[src/rtl/volley_pkg.sv]
// Shared types and the set-closure rule for the volleyball match controller.
package volley_pkg;

  typedef enum logic {TEAM_A = 1'b0, TEAM_B = 1'b1} team_t;
  typedef enum logic {PLAY = 1'b0, OVER = 1'b1} state_t;

  // new_x is the scorer's post-increment score; the lead test never underflows.
  function automatic logic set_closed(input int unsigned new_x, input int unsigned other,
                                      input int unsigned target, input int unsigned margin);
    return (new_x >= target) && (new_x >= other) && ((new_x - other) >= margin);
  endfunction

endpackage

[src/rtl/set_history_buf.sv]
// Final score of each completed set: one write port, asynchronous read port.
module set_history_buf #(
  parameter int unsigned DEPTH = 5,
  parameter int unsigned AW    = 3,
  parameter int unsigned DW    = 7
) (
  input  logic          clk_i,
  input  logic          we_i,
  input  logic [AW-1:0] waddr_i,
  input  logic [DW-1:0] wdata_a_i,
  input  logic [DW-1:0] wdata_b_i,
  input  logic [AW-1:0] raddr_i,
  output logic [DW-1:0] rdata_a_o,
  output logic [DW-1:0] rdata_b_o
);

  logic [DW-1:0] mem_a_q [DEPTH];
  logic [DW-1:0] mem_b_q [DEPTH];

  always_ff @(posedge clk_i) begin
    if (we_i) begin
      mem_a_q[waddr_i] <= wdata_a_i;
      mem_b_q[waddr_i] <= wdata_b_i;
    end
  end

  // Indices past the last set read as zero instead of an undefined entry.
  assign rdata_a_o = (32'(raddr_i) < DEPTH) ? mem_a_q[raddr_i] : '0;
  assign rdata_b_o = (32'(raddr_i) < DEPTH) ? mem_b_q[raddr_i] : '0;

endmodule

[src/rtl/volley_match_ctrl.sv]
// Volleyball match controller: rally scoring, win-by-margin set closure, sets,
// serve possession, one-level undo and per-set score history.
module volley_match_ctrl
  import volley_pkg::*;
#(
  parameter int unsigned SETS_TO_WIN    = 3,
  parameter int unsigned SET_POINTS     = 25,
  parameter int unsigned DECIDER_POINTS = 15,
  parameter int unsigned WIN_MARGIN     = 2,
  parameter int unsigned SCORE_W        = 7,
  parameter int unsigned SET_W          = 3
) (
  input  logic               iCLK,
  input  logic               iRST_N,
  input  logic               point_a,
  input  logic               point_b,
  input  logic               undo,
  input  logic               new_match,
  input  logic [SET_W-1:0]   hist_idx,
  output logic [SCORE_W-1:0] score_a,
  output logic [SCORE_W-1:0] score_b,
  output logic [SET_W-1:0]   sets_a,
  output logic [SET_W-1:0]   sets_b,
  output logic [SET_W-1:0]   set_no,
  output logic               server,
  output logic               set_done,
  output logic               match_over,
  output logic               winner,
  output logic [SCORE_W-1:0] hist_a,
  output logic [SCORE_W-1:0] hist_b,
  output logic               hist_vld,
  output logic               err
);

  localparam int unsigned NSETS = 2 * SETS_TO_WIN - 1;

  state_t             state_q;
  logic [SCORE_W-1:0] score_a_q, score_b_q;
  logic [SET_W-1:0]   sets_a_q, sets_b_q, set_no_q, hist_cnt_q;
  logic               server_q, set_done_q, match_over_q, winner_q, err_q, undo_vld_q;
  team_t              last_scorer_q;

  team_t              scorer;
  logic [SCORE_W-1:0] cur_x, cur_o, score_x_d, wdata_a, wdata_b;
  logic [SET_W-1:0]   sets_x;
  logic               sat, closes, match_won, hist_we;
  int unsigned        target;

  assign scorer    = point_b ? TEAM_B : TEAM_A;
  assign cur_x     = point_b ? score_b_q : score_a_q;
  assign cur_o     = point_b ? score_a_q : score_b_q;
  assign sets_x    = point_b ? sets_b_q : sets_a_q;
  assign sat       = &cur_x;
  assign score_x_d = cur_x + SCORE_W'(1);
  assign target    = (set_no_q == SET_W'(NSETS)) ? DECIDER_POINTS : SET_POINTS;
  // Widened compare so the post-increment score is judged before any wrap.
  assign closes    = set_closed(32'(cur_x) + 32'd1, 32'(cur_o), target, WIN_MARGIN);
  assign match_won = (32'(sets_x) + 32'd1) == SETS_TO_WIN;

  assign hist_we = (state_q == PLAY) && !new_match && !undo && (point_a ^ point_b)
                   && !sat && closes;
  assign wdata_a = point_b ? score_a_q : score_x_d;
  assign wdata_b = point_b ? score_x_d : score_b_q;

  set_history_buf #(.DEPTH(NSETS), .AW(SET_W), .DW(SCORE_W)) u_hist (
    .clk_i     (iCLK),
    .we_i      (hist_we),
    .waddr_i   (set_no_q - SET_W'(1)),
    .wdata_a_i (wdata_a),
    .wdata_b_i (wdata_b),
    .raddr_i   (hist_idx),
    .rdata_a_o (hist_a),
    .rdata_b_o (hist_b)
  );

  always_ff @(posedge iCLK or negedge iRST_N) begin
    if (!iRST_N) begin
      state_q <= PLAY;       score_a_q <= '0;     score_b_q <= '0;
      sets_a_q <= '0;        sets_b_q <= '0;      set_no_q <= SET_W'(1);
      hist_cnt_q <= '0;      server_q <= 1'b0;    set_done_q <= 1'b0;
      match_over_q <= 1'b0;  winner_q <= 1'b0;    err_q <= 1'b0;
      undo_vld_q <= 1'b0;    last_scorer_q <= TEAM_A;
    end else if (new_match) begin
      state_q <= PLAY;       score_a_q <= '0;     score_b_q <= '0;
      sets_a_q <= '0;        sets_b_q <= '0;      set_no_q <= SET_W'(1);
      hist_cnt_q <= '0;      server_q <= 1'b0;    set_done_q <= 1'b0;
      match_over_q <= 1'b0;  winner_q <= 1'b0;    err_q <= 1'b0;
      undo_vld_q <= 1'b0;    last_scorer_q <= TEAM_A;
    end else begin
      set_done_q <= 1'b0;
      err_q      <= 1'b0;
      if (state_q == OVER) begin
        err_q <= point_a | point_b | undo;
      end else if (undo) begin
        if (undo_vld_q) begin
          if (last_scorer_q == TEAM_A) score_a_q <= score_a_q - SCORE_W'(1);
          else                         score_b_q <= score_b_q - SCORE_W'(1);
          undo_vld_q <= 1'b0;
        end else begin
          err_q <= 1'b1;
        end
      end else if (point_a && point_b) begin
        err_q <= 1'b1;
      end else if (point_a || point_b) begin
        if (sat) begin
          err_q <= 1'b1;
        end else if (closes) begin
          hist_cnt_q <= hist_cnt_q + SET_W'(1);
          score_a_q  <= '0;
          score_b_q  <= '0;
          undo_vld_q <= 1'b0;
          set_done_q <= 1'b1;
          server_q   <= set_no_q[0];
          if (scorer == TEAM_A) sets_a_q <= sets_a_q + SET_W'(1);
          else                  sets_b_q <= sets_b_q + SET_W'(1);
          if (match_won) begin
            state_q      <= OVER;
            match_over_q <= 1'b1;
            winner_q     <= (scorer == TEAM_B);
          end else begin
            set_no_q <= set_no_q + SET_W'(1);
          end
        end else begin
          if (scorer == TEAM_A) score_a_q <= score_x_d;
          else                  score_b_q <= score_x_d;
          server_q      <= (scorer == TEAM_B);
          last_scorer_q <= scorer;
          undo_vld_q    <= 1'b1;
        end
      end
    end
  end

  assign score_a    = score_a_q;
  assign score_b    = score_b_q;
  assign sets_a     = sets_a_q;
  assign sets_b     = sets_b_q;
  assign set_no     = set_no_q;
  assign server     = server_q;
  assign set_done   = set_done_q;
  assign match_over = match_over_q;
  assign winner     = winner_q;
  assign err        = err_q;
  assign hist_vld   = hist_idx < hist_cnt_q;

endmodule

[config.mk]
export PLATFORM = ihp-sg13g2
export DESIGN_NAME = volley_match_ctrl
export DESIGN_NICKNAME = d
export VERILOG_FILES = /design/src/rtl/volley_pkg.sv /design/src/rtl/set_history_buf.sv /design/src/rtl/volley_match_ctrl.sv
export SDC_FILE = /design/constraint.sdc
export NUM_CORES = 1
export LEC_CHECK = 0
export BUFFER_PORTS_ARGS = -buffer_cell sg13g2_buf_1
export CAP_MARGIN = 20
export CORE_ASPECT_RATIO = 1.4
export CORE_UTILIZATION = 55
export DETAILED_ROUTE_END_ITERATION = 16
export GPL_ROUTABILITY_DRIVEN = 0
export GPL_TIMING_DRIVEN = 0
export PLACE_DENSITY_LB_ADDON = 0.25
export SYNTH_ARGS = -nofsm -noshare
export SYNTH_HDL_FRONTEND = slang
export SYNTH_SLANG_ARGS = --single-unit
[constraint.sdc]
create_clock -name iCLK -period 2.9 [get_ports iCLK]
set_clock_uncertainty 0.1 [all_clocks]
set_input_delay 0.145 -clock iCLK [delete_from_list [all_inputs] [get_ports iCLK]]
set_output_delay 0.145 -clock iCLK [all_outputs]
set_load 0.02 [all_outputs]
* Word level (Yosys, flattened, before mapping)
Memories as Yosys holds them, arrays and structs flattened.
Index checks and enable logic that the tools add are counted.
Widths: inputs -> output; s select.
** Storage, ports and cells
- Output and inout bits :: 43
- Memories :: 2
- Input port bits :: 9
- RAM bits :: 70
- Flip-flop bits (word level) :: 34
** Memory list
- u_hist.mem_a_q :: words 5, width 7, rd ports 1, clocked after Yosys merged registers in 0, write ports 1, RTL line set_history_buf.sv:17 : logic [DW-1:0] mem_a_q [DEPTH];
- u_hist.mem_b_q :: words 5, width 7, rd ports 1, clocked after Yosys merged registers in 0, write ports 1, RTL line set_history_buf.sv:18 : logic [DW-1:0] mem_b_q [DEPTH];
** Operators by class
- Bitwise logic cells :: 4
- Add/subtract/negate cells :: 11
- Reduce and logical (&&, ||, !) cells :: 29
- Equality and inequality tests :: 15
- Magnitude comparators :: 5
- Mux-type cells :: 121
** Operator list (number)
- $mux 7 :: 26
- $mux 3 :: 32
- $mux 1 :: 62
- $reduce_and 7->1 :: 7
- $ge 32x2->1 const B :: 1
- $sub 7x1->7 const B :: 2
- $add 3x1->3 const B :: 4
- $ne 2x2->1 const B :: 6
- $reduce_and 6->1 :: 2
- $ne 3x3->1 const B :: 3
- $sub 8x7->9 :: 1
- $add 7x1->8 const B :: 1
- $ge 8x5->1 :: 1
- $ge 8x7->1 :: 1
- $logic_and 1x1->1 :: 8
- $reduce_bool 2->1 :: 4
- $add 7x1->7 const B :: 1
- $ne 3x1->1 const B :: 2
- $mux 5 :: 1
- $reduce_and 5->1 :: 1
- $add 3x1->4 const B :: 1
- $eq 4x2->1 const B :: 1
- $ne 4x3->1 const B :: 1
- $reduce_and 4->1 :: 1
- other kinds (12) :: 15

* Logic depth before layout (Yosys ltp)
Gate-level depths: netlist (run 1).
- Word-level depth :: 12
- Gate-level depth with buffers :: 17
- Depth with buffers taken out :: 10

* Hierarchy
Synthesis (run 1) repeated with hierarchy kept, for this count alone.
** Unflattened totals
- Cells, all modules :: 729
- Area, all modules :: 12172.1 µm²
** Modules (own cells, without submodules)
- volley_match_ctrl :: instances 1, sequential area each 1665.6 µm², cells an instance 492, area an instance 6195.9 µm²
- set_history_buf :: instances 1, sequential area each 3429.2 µm², cells an instance 237, area an instance 5976.1 µm²

* Worst setup path before layout (run 1)
OpenSTA, ideal clock, no wires.
- Path type :: flip-flop to flip-flop
- Start :: reg score_a_q[2], in the netlist score_a[2]
- End :: mem u_hist.mem_b_q[2][0]
- Cell stages (with the launch flop) :: 17
- Path buffers :: 6
- Arrival time :: 2.029 ns
- Setup slack :: 0.649 ns
- Period minus slack after synthesis :: 2.251 ns
- Setup time :: 0.123 ns
- Data required time :: 2.677 ns
- Cell sequence :: dfrbpq_1 > buf_8 > nand3b_1 > a22oi_1 > buf_8 > o21ai_1 > a221oi_1 > nand3_1 > a22oi_1 > a21oi_1 > buf_4 > nor3_2 > buf_8 > and3_1 > buf_8 > buf_8 > mux2_1
** Between the ends
- Cells in the longest elaborated chain, start to end :: 8
- Elaborated cells on any way between the ends :: 15
- Classes of those cells :: 2 x add/sub; 3 x order compare; 4 x mux; 6 x reduce/logical
** RTL lines
- start: declaration :: RTL line volley_match_ctrl.sv:38 : logic [SCORE_W-1:0] score_a_q, score_b_q;
- start signal: assignment :: RTL line volley_match_ctrl.sv:96 : if (last_scorer_q == TEAM_A) score_a_q <= score_a_q - SCORE_W'(1);
- start signal: assignment :: RTL line volley_match_ctrl.sv:124 : if (scorer == TEAM_A) score_a_q <= score_x_d;
- $mux 7 :: RTL line volley_match_ctrl.sv:50 : assign cur_x = point_b ? score_b_q : score_a_q;
- $add 7x1->8 :: RTL line volley_match_ctrl.sv:57 : assign closes = set_closed(32'(cur_x) + 32'd1, 32'(cur_o), target, WIN_MARGIN);
- $sub 8x7->9, or another cell as far along :: RTL line volley_pkg.sv:10 : return (new_x >= target) && (new_x >= other) && ((new_x - other) >= margin);
- $ge 32x2->1 or $logic_and 1x1->1 (tied branches) :: RTL line volley_pkg.sv:10
- $logic_and 1x1->1 :: RTL line volley_pkg.sv:10
- $logic_and 1x1->1 (*) :: RTL line volley_match_ctrl.sv:61 : && !sat && closes;
- $mux 1 (*) :: RTL line set_history_buf.sv:21 : if (we_i) begin
- $mux 1 (not written as such) (*) :: RTL line set_history_buf.sv:23 : mem_b_q[waddr_i] <= wdata_b_i;
- end: declaration :: RTL line set_history_buf.sv:18
Mark *: on every way between the ends. The rest lies on a longest branch, timed or not.

* Final worst setup path (run 1)
- Start :: reg score_b_q[1], in the netlist score_b[1]
- End :: reg score_b_q[1], in the netlist score_b[1]
** Between the ends
- Cells in the longest elaborated chain, start to end :: 12
- Elaborated cells on any way between the ends :: 25
- Classes of those cells :: 4 x add/sub; 3 x order compare; 1 x eq/ne; 12 x mux; 5 x reduce/logical
** RTL lines
- start: declaration :: RTL line volley_match_ctrl.sv:38
- start signal: assignment :: RTL line volley_match_ctrl.sv:97 : else score_b_q <= score_b_q - SCORE_W'(1);
- start signal: assignment :: RTL line volley_match_ctrl.sv:125 : else score_b_q <= score_x_d;
- $mux 7 :: RTL line volley_match_ctrl.sv:50
- $add 7x1->8 :: RTL line volley_match_ctrl.sv:57
- $sub 8x7->9, or another cell as far along :: RTL line volley_pkg.sv:10
- $ge 32x2->1 or $logic_and 1x1->1 (tied branches) :: RTL line volley_pkg.sv:10
- $logic_and 1x1->1 :: RTL line volley_pkg.sv:10
- $mux 7 :: RTL line volley_match_ctrl.sv:107 : end else if (closes) begin
- $mux 7 :: RTL line volley_match_ctrl.sv:105 : if (sat) begin
- $mux 7 :: RTL line volley_match_ctrl.sv:104 : end else if (point_a || point_b) begin
- $mux 7 :: RTL line volley_match_ctrl.sv:102 : end else if (point_a && point_b) begin
- $mux 7 :: RTL line volley_match_ctrl.sv:94 : end else if (undo) begin
- $mux 7 :: RTL line volley_match_ctrl.sv:92 : if (state_q == OVER) begin
- $mux 7 :: RTL line volley_match_ctrl.sv:83 : end else if (new_match) begin
Parallel ways exist; a longest one is shown, timed or not. The select of a mux whose other input is x is not followed.
A chain may end at the register's enable or synchronous reset.

==> run summary, run 1 <==
Outcome - complete, but fails checks
Failing checks - max-fanout violations
Via/cell ratio - 6.56
Die Area - 34900 µm²
Max Slew Vio Count - 0
Buffers on Ports - 47
Most used cell, CP - buf_1
RSZ-0062 raised after global routing - yes
Worst hold path type - primary input to register
Final Core Density - 0.686
Post-synthesis cell type count - 33
Crit path capture type - register
Clock latency on the worst-skew pair - 0.31 ns
PD cells - 383 nW/µm²
CORE AREA - 22100 µm²
Critical-path maximum fanout - 8
Register area share after synthesis - 0.405
Area delta synth->final - 20.6%
Iteration-0 DRC count of the detailed router - 513
Most frequent cell after synthesis - mux2_1
Final Setup Violations - 0
Initial Util - 0.569
Synth Instances - 784
Worst path required time - 2.97 ns
Drt drc - 0
Clock Sinks - 104
DP Wirelength - 22100 µm
Placed insts - 955
# hold bufs at CTS - 0
Synth top cells by count - 108 x mux2_1, 104 x dfrbpq_1, 72 x o21ai_1
Die Wd - 163 µm
CTS clk-pin slew, worst paths - 0.03 ns
Tmin final - 2.83 ns
Worst Max-Slew Pin Slew - 0.344 ns
Global-route usage over all layers - 0.113
CTS Root Cell - buf_8
First-pass GRT wire length - 44000 µm
Non-filler instance count after layout - 1018
Max IR drop VDD - 4890 µV
Overall Power - 5.81 mW
Worst Setup Start Kind - register
Clock tree buffer depth - 2
CTS tree - done
Die span in y - 214 µm
Pleak - 532 nW
Site Rows - 46
Vias in the first global route - 6349
Max_cap viols - 0
Fmax - 354 MHz
Max-slew headroom - 0.863
Fin. Hold Viols - 0
I/O pins - 52
Antenna violations before repair - 0
Num CTS Buffers - 17
Yosys reg bits - 104
Well Taps - 0
Crit path kind - register to register
Slowest stage cell on the critical path - dfrbpq_2
Setup TNS - 0 ns
Routed WL per cell - 28.4 µm
Post-Syn Area - 12600 µm²
CP peak stage delay - 0.20 ns
FILL cells - 1050
Vias - 6676
Syn avg cell area - 16.1 µm²
Total gr overflow - 0
Post-Route WL - 28900 µm
Fin crit share - 0.974
Dominant cells by area after synthesis - dfrbpq_1 40%, mux2_1 16%, o21ai_1 5.2%
Final nets - 1021
Largest area contributor in the netlist - dfrbpq_1
H-Tree Depth - 4
Top cell type's share of synthesized area - 0.405
Share of cells above drive strength 1 - 0.0845
Arr. time, crit path - 2.90 ns
Ys Warns - 1
Top FF cell, synth - dfrbpq_1
TritonRoute pass-1 iters - 5
Largest net degree at the start of global routing - 17
Max-fanout violation count - 1
Final ANT Viol Nets - 0
Antenna cells - 0
state kept, by name (all words and copies together) (netlist names), 3 cells and up:
| signal | count |
|---|---|
| hist_cnt_q | 3 |
| set_no | 3 |
| u_hist.mem_a_q | 35 |
| sets_a | 3 |
| score_a | 7 |
| sets_b | 3 |
| score_b | 7 |
| u_hist.mem_b_q | 35 |
critical path, delay by kind of cell (launching register included):
family | cells | cell delay (ns)
DFF | 1 | 0.20
and+or+nand+nor | 5 | 0.57
buffers and inverters | 18 | 1.29
AOI/OAI and AO/OA | 5 | 0.55
placed cells by master (no fill, tap or decap), types with 16 or more instances in the layout:
cell type | synthesis | layout
a21o_1 | 16 | 16
a21oi_1 | 42 | 41
a22oi_1 | 23 | 23
and2_1 | 16 | 16
buf_1 | 41 | 157
buf_16 | 0 | 17
buf_2 | 14 | 21
buf_4 | 8 | 16
buf_8 | 12 | 21
dfrbpq_1 | 104 | 100
inv_1 | 28 | 36
mux2_1 | 108 | 108
nand2_1 | 56 | 55
nand2b_1 | 22 | 22
nand3_1 | 36 | 36
nor2_1 | 49 | 49
nor2b_1 | 17 | 17
nor3_1 | 20 | 19
o21ai_1 | 72 | 72
tiehi | 1 | 70
xnor2_1 | 25 | 25
path summary, 6_finish.rpt:
kind	slack [ns]	to	startpoint	depth (start not counted)
max in group asynchronous	1.65	hist_cnt_q[0]	iRST_N	5
worst min register to register	0.19	match_over	match_over	2
worst max-delay path	0.07	score_b[1]	score_b[1]	28
min in group asynchronous	0.13	score_a[1]	iRST_N	2
worst min-delay path	0.07	undo_vld_q	new_match	4
worst max register to register	0.07	score_b[1]	score_b[1]	28
layer usage:
layer,up-vias,wire (µm),GRT usage
Metal4,5,2620,0.00913
Metal2,3073,14700,0.302
Metal5,-,38,0
Metal1,3231,-,-
Metal3,367,11500,0.157
per-stage QoR:
stage | setup WS (ns) | hold slack (ns) | cell area [µm²]
after floorplan | 0.649 | 0.142 | 13100
after global placement | 0.283 | 0.180 | 13400
after detailed placement | -0.906 | 0.184 | 13800
after CTS | 0.000793 | 0.0498 | 14900
after global routing | -0.0455 | 0.106 | 15200
final | 0.0747 | 0.0697 | 15200
logic make-up after synthesis:
group	share of synthesized area
other cells	0.000577
buf+inv	0.0775
mux	0.159
compound gates	0.134
simple gates	0.188
xor+xnor	0.0357
flops	0.405
power breakdown:
part           internal, mW  switching (mW)
Sequential             2.21          0.0871
Combinational         0.929            1.31
Clock                 0.835           0.440
Total                  3.98            1.83
layout make-up:
| class | count | area (µm²) | share of cell area |
|---|---|---|---|
| clock buffers | 17 | 749 | 0.0494 |
| repair buffers | 141 | 1260 | 0.0829 |
| clock inverters | 8 | 43.5 | 0.00287 |
| inverters | 28 | 152 | 0.0100 |
| tie cells | 70 | 508 | 0.0335 |
| multi-input cells | 576 | 6550 | 0.431 |
| plain buffers | 74 | 820 | 0.0540 |
| flip-flops and latches | 104 | 5100 | 0.336 |
what timing repair did:
action / 4_1_cts / 5_1_grt
hold endpoints to repair: 0 / 0
pin swaps: 6 / 14
setup buffers: 17 / 22
setup endpoints to repair: 100 / 61
resized for setup: 28 / 32
No activity file was read; power rests on OpenSTA's default activity.
==> run 2, diff against run 1 <==
CAP_MARGIN = not set   (was 20)
CORE_UTILIZATION = 61   (was 55)
==> run summary, run 2 (synthesized netlist as in run 1, its figures left out) <==
Max IR drop VDD - 7910 µV (was 4890 µV)
Commonest cells after routing, fill and taps aside - 137 x buf_1, 108 x mux2_1, 102 x dfrbpq_1 (was 157 x buf_1, 108 x mux2_1, 100 x dfrbpq_1)
Clock tree buffer depth - 2 (unchanged)
Fin. Hold Viols - 0 (unchanged)
PD cells - 379 nW/µm² (was 383 nW/µm²)
Die Wd - 156 µm (was 163 µm)
Num CTS Buffers - 17 (unchanged)
Tmin final - 2.84 ns (was 2.83 ns)
Max-slew headroom - 0.819 (was 0.863)
Pre-CTS WS - -0.927 ns (was -0.906 ns)
First-pass GRT wire length - 47200 µm (was 44000 µm)
Site Rows - 44 (was 46)
Worst setup margin - 0.0586 ns (was 0.0747 ns)
Crit path kind - register to register (unchanged)
Overall Power - 5.73 mW (was 5.81 mW)
Share of cells above drive strength 1 - 0.0858 (was 0.0845)
Fin crit share - 0.980 (was 0.974)
Well Taps - 0 (unchanged)
DP Wirelength - 23400 µm (was 22100 µm)
Buffers on Ports - 47 (unchanged)
Biggest regs - u_hist.mem_a_q: 35 flops, u_hist.mem_b_q: 35 flops (unchanged)
Critical Path, Cell by Cell - buf_2, nand3b_1, a22oi_1, buf_1, buf_8, buf_8, o21ai_1, a221oi_1, nand3_1, a22oi_1, a21oi_2, buf_4, buf_8, nor3_2, buf_1, nand4_1, buf_4, buf_4, buf_8, mux2_1
Clock Sinks - 104 (unchanged)
Initial Util - 0.626 (was 0.569)
Antenna violations before repair - 0 (unchanged)
CTS Root Cell - buf_8 (unchanged)
Max-fanout violation count - 1 (unchanged)
Vias in the first global route - 6709 (was 6349)
Worst Max-Slew Pin Slew - 0.454 ns (was 0.344 ns)
Via/cell ratio - 6.90 (was 6.56)
Area delta synth->final - 20.2% (was 20.6%)
Vias - 6918 (was 6676)
Die Area - 32100 µm² (was 34900 µm²)
I/O pins - 52 (unchanged)
H-Tree Depth - 4 (unchanged)
Max_cap viols - 0 (unchanged)
Worst Setup Start Kind - register (unchanged)
CP peak stage delay - 0.21 ns (was 0.20 ns)
Total gr overflow - 0 (unchanged)
CTS clk-pin slew, worst paths - 0.03 ns (about the same)
Clock latency on the worst-skew pair - 0.30 ns (was 0.31 ns)
# hold bufs at CTS - 0 (unchanged)
Max Slew Vio Count - 0 (unchanged)
Worst path required time - 2.97 ns (about the same)
Arr. time, crit path - 2.91 ns (was 2.90 ns)
Drt drc - 0 (unchanged)
Critical-path maximum fanout - 8 (unchanged)
Global-route usage over all layers - 0.131 (was 0.113)
Largest net degree at the start of global routing - 17 (unchanged)
Fmax - 352 MHz (was 354 MHz)
Antenna cells - 0 (unchanged)
FILL cells - 845 (was 1050)
Final ANT Viol Nets - 0 (unchanged)
Multi-input gate area - 6530 µm² (was 6550 µm²)
Iteration-0 DRC count of the detailed router - 602 (was 513)
Commonest non-fill, non-tap cell in the layout - buf_1 (unchanged)
FF+latch area - 5100 µm² (about the same)
CORE AREA - 20100 µm² (was 22100 µm²)
Most used cell, CP - buf_8 (was buf_1)
Slowest stage cell on the critical path - a221oi_1 (was dfrbpq_2)
Crit path capture type - register (unchanged)
Die span in y - 205 µm (was 214 µm)
Failing checks - max-fanout violations (unchanged)
Final Setup Violations - 0 (unchanged)
Worst hold path type - primary input to register (unchanged)
TritonRoute pass-1 iters - 5 (unchanged)
Pleak - 425 nW (was 532 nW)
CTS tree - done (unchanged)
Outcome - complete, but fails checks (unchanged)
Routed WL per cell - 31.0 µm (was 28.4 µm)
Setup TNS - 0 ns (unchanged)
Post-Route WL - 31100 µm (was 28900 µm)
Final nets - 1005 (was 1021)
==> run 2: metal layers <==
metal / wire length, µm / track usage / vias up
Metal3: 11600 / 0.171 / 521
Metal2: 15400 / 0.342 / 3185
Metal1: - / - / 3200
Metal4: 4020 / 0.0317 / 12
Metal5: 31 / 0 / -
==> run 2: layout make-up <==
| type | count | share of cell area |
|---|---|---|
| buffer | 74 | 0.0544 |
| clock buffer | 17 | 0.0495 |
| clock inverter | 8 | 0.00288 |
| inverter | 28 | 0.0101 |
| multi-input combinational | 576 | 0.432 |
| sequential | 104 | 0.337 |
| tie | 70 | 0.0336 |
| timing repair buffer | 125 | 0.0808 |
==> run 2: power breakdown <==
| group | total [mW] | internal [mW] | switching, mW |
|---|---|---|---|
| registers | 2.30 | 2.21 | 0.0901 |
| logic | 2.16 | 0.862 | 1.30 |
| clock network | 1.27 | 0.834 | 0.435 |
| total | 5.73 | 3.91 | 1.83 |
==> run 2: repair_timing <==
item	in CTS	in global routing
setup endpoints to repair	98	98
gates resized for setup	45	21
pin swaps	8	15
setup buffers	22	6
gates cloned	0	0
==> run 2: worst max-delay path: cells and delay by family, from the launching register on <==
| kind | cells | cell delay [ns] |
|---|---|---|
| flops | 1 | 0.20 |
| simple gates | 4 | 0.54 |
| compound gates | 5 | 0.66 |
| mux | 1 | 0.16 |
| buf+inv | 10 | 1.05 |
==> run 2: final timing paths <==
check | startpoint | end | slack [ns] | cells past startpoint
worst max-delay path | score_a[0] | u_hist.mem_b_q[1][5] | 0.06 | 20
worst min-delay path | new_match | undo_vld_q | 0.09 | 4
worst max register to register | score_a[0] | u_hist.mem_b_q[1][5] | 0.06 | 20
worst min register to register | match_over | match_over | 0.19 | 2
max in group asynchronous | iRST_N | set_no[0] | 1.90 | 5
min in group asynchronous | iRST_N | score_a[6] | 0.11 | 2
==> run 2: stage by stage <==
step	util	hold WS, ns	instances	cell area (µm²)
after floorplan	-	0.142	853	13100
after global placement	0.668	0.181	900	13400
after detailed placement	0.688	0.180	956	13800
after CTS	0.746	0.0663	1000	15000
after global routing	0.752	0.0948	1002	15100
final	0.752	0.0863	1002	15100
==> run 3, diff against run 2 <==
==> constraint.sdc (replaced) <==
create_clock -name iCLK -period 2.9 [get_ports iCLK]
set_clock_uncertainty 0.1 [all_clocks]
set_input_delay 0 -clock iCLK [delete_from_list [all_inputs] [get_ports iCLK]]
set_output_delay 0 -clock iCLK [all_outputs]
set_load 0.02 [all_outputs]
==> run summary, run 3 (synthesized netlist as in run 1, its figures left out) <==
Clock Sinks - 104 (unchanged)
Clock latency on the worst-skew pair - 0.30 ns (about the same)
Buffers on Ports - 47 (unchanged)
Vias - 6971 (was 6918)
Sequential Power Share - 0.399 (was 0.401)
Worst setup margin - 0.0223 ns (was 0.0586 ns)
Crit path capture type - register (unchanged)
Vias in the first global route - 6723 (was 6709)
Final Setup Violations - 0 (unchanged)
Tmin final - 2.88 ns (was 2.84 ns)
Share of cells above drive strength 1 - 0.0814 (was 0.0858)
Outcome - complete, but fails checks (unchanged)
Failing checks - max-fanout violations (unchanged)
Critical-path maximum fanout - 8 (unchanged)
Max Slew Vio Count - 0 (unchanged)
Area delta synth->final - 20.6% (was 20.2%)
Internal power - 3.92 mW (was 3.91 mW)
P_sw - 1.83 mW (about the same)
Die Wd - 156 µm (unchanged)
Pleak - 424 nW (was 425 nW)
Crit path kind - register to register (unchanged)
Initial Util - 0.626 (unchanged)
Drt drc - 0 (unchanged)
Max IR drop VDD - 7930 µV (was 7910 µV)
Biggest regs - u_hist.mem_a_q: 35 flops, u_hist.mem_b_q: 35 flops (unchanged)
Arr. time, crit path - 2.95 ns (was 2.91 ns)
Max-slew headroom - 0.831 (was 0.819)
Antenna cells - 0 (unchanged)
Max-fanout violation count - 1 (unchanged)
CTS clk-pin slew, worst paths - 0.03 ns (about the same)
First-pass GRT wire length - 47300 µm (was 47200 µm)
Switching share of power - 0.318 (was 0.319)
CORE AREA - 20100 µm² (unchanged)
Commonest non-fill, non-tap cell in the layout - buf_1 (unchanged)
TritonRoute pass-1 iters - 5 (unchanged)
H-Tree Depth - 4 (unchanged)
Num CTS Buffers - 17 (unchanged)
Die Area - 32100 µm² (unchanged)
Clock power share - 0.221 (about the same)
CTS tree - done (unchanged)
Total gr overflow - 0 (unchanged)
CTS Root Cell - buf_8 (unchanged)
Worst path required time - 2.97 ns (about the same)
Worst Max-Slew Pin Slew - 0.424 ns (was 0.454 ns)
Fin. Hold Viols - 0 (unchanged)
Fin crit share - 0.992 (was 0.980)
Via/cell ratio - 6.92 (was 6.90)
Max_cap viols - 0 (unchanged)
CP peak stage delay - 0.21 ns (about the same)
Clock tree buffer depth - 2 (unchanged)
Post-Route WL - 31100 µm (about the same)
Largest net degree at the start of global routing - 17 (unchanged)
Slowest stage cell on the critical path - a221oi_1 (unchanged)
PD cells - 379 nW/µm² (about the same)
Antenna violations before repair - 0 (unchanged)
Site Rows - 44 (unchanged)
Pre-CTS WS - -0.809 ns (was -0.927 ns)
Worst hold path type - primary input to register (unchanged)
Well Taps - 0 (unchanged)
Critical Path, Cell by Cell - buf_2, nand3b_1, a22oi_1, buf_1, buf_8, buf_8, o21ai_1, a221oi_1, nand3_1, a22oi_1, a21oi_2, buf_8, buf_8, nor3_2, buf_1, nand4_1, buf_4, buf_4, buf_8, mux2_1 (was buf_2, nand3b_1, a22oi_1, buf_1, buf_8, buf_8, o21ai_1, a221oi_1, nand3_1, a22oi_1, a21oi_2, buf_4, buf_8, nor3_2, buf_1, nand4_1, buf_4, buf_4, buf_8, mux2_1)
Die span in y - 205 µm (unchanged)
Global-route usage over all layers - 0.131 (about the same)
Final ANT Viol Nets - 0 (unchanged)
Commonest cells after routing, fill and taps aside - 143 x buf_1, 108 x mux2_1, 102 x dfrbpq_1 (was 137 x buf_1, 108 x mux2_1, 102 x dfrbpq_1)
Most used cell, CP - buf_8 (unchanged)
Iteration-0 DRC count of the detailed router - 605 (was 602)
Combinational share of power - 0.380 (was 0.377)
Fin Hold WS - 0.0824 ns (was 0.0863 ns)
Final nets - 1010 (was 1005)
I/O pins - 52 (unchanged)
Worst Setup Start Kind - register (unchanged)
Routed WL per cell - 30.9 µm (was 31.0 µm)
Fmax - 348 MHz (was 352 MHz)
DP Wirelength - 23400 µm (unchanged)
[run 3: changes by cell type in the layout (fill, tap and decap cells not counted)]
| cell | change |
|---|---|
| buf_1 | +6 |
| dlygate4sd3_1 | +3 |
| buf_4 | -3 |
| buf_8 | +1 |
| buf_2 | -2 |
[run 3: timing repair]
action | CTS | global route
setup buffers | 22 | 8
hold buffers | 3 | 0
gates resized for setup | 43 | 18
hold endpoints to repair | 4 | 0
pin swaps | 8 | 13
endpoints found under the setup margin | 98 | 98
[run 3: final cells by class]
cell class | count | area (µm²)
Sequential cell | 104 | 5100
Multi-Input combinational cell | 576 | 6530
Buffer | 74 | 833
Clock buffer | 17 | 749
Timing Repair Buffer | 130 | 1270
Inverter | 28 | 152
Fill cell | 835 | 4940
Tie cell | 70 | 508
Clock inverter | 8 | 43.5
[run 3: per-layer routing]
metal | vias to the layer above | global-route usage | wire length, µm
Metal1 | 3207 | - | -
Metal2 | 3197 | 0.342 | 15400
Metal5 | - | 0 | 94
Metal4 | 30 | 0.0317 | 4230
Metal3 | 537 | 0.171 | 11400
[run 3: path summary, 6_finish.rpt]
| check | slack, ns | endpoint | start | depth (start not counted) |
|---|---|---|---|---|
| max | 0.02 | u_hist.mem_b_q[1][5] | score_a[0] | 20 |
| min | 0.08 | sets_b[0] | undo | 6 |
| max reg2reg | 0.02 | u_hist.mem_b_q[1][5] | score_a[0] | 20 |
| min reg2reg | 0.19 | match_over | match_over | 2 |
| max in group asynchronous | 1.68 | set_no[0] | iRST_N | 6 |
| min in group asynchronous | 0.32 | score_a[6] | iRST_N | 3 |
[run 3: metrics by stage]
step	std cells	total power [mW]	utilization	setup TNS (ns)	instance area (µm²)
global route	1007	5.97	0.755	-0.655	15200
finish	1007	5.76	0.755	0	15200
detailed placement	956	4.26	0.688	-41.55	13800
floorplan	853	3.67	-	0	13100
CTS	1003	5.62	0.748	0	15000
global placement	900	4.12	0.668	0	13400
[run 3: power groups by stage]
stage	clock network [mW]	registers, mW	logic, mW
5_1_grt	1.32	2.31	2.33
2_1_floorplan	0	2.34	1.34
6_report	1.27	2.30	2.19
4_1_cts	1.27	2.30	2.05
3_3_place_gp	0	2.30	1.82
3_5_place_dp	0	2.31	1.95
[run 3: worst max-delay path: cells and delay by family (launching register included)]
family	cells	cell delay, ns
simple gates	4	0.56
flops	1	0.20
buf+inv	10	1.03
mux	1	0.16
compound gates	5	0.68
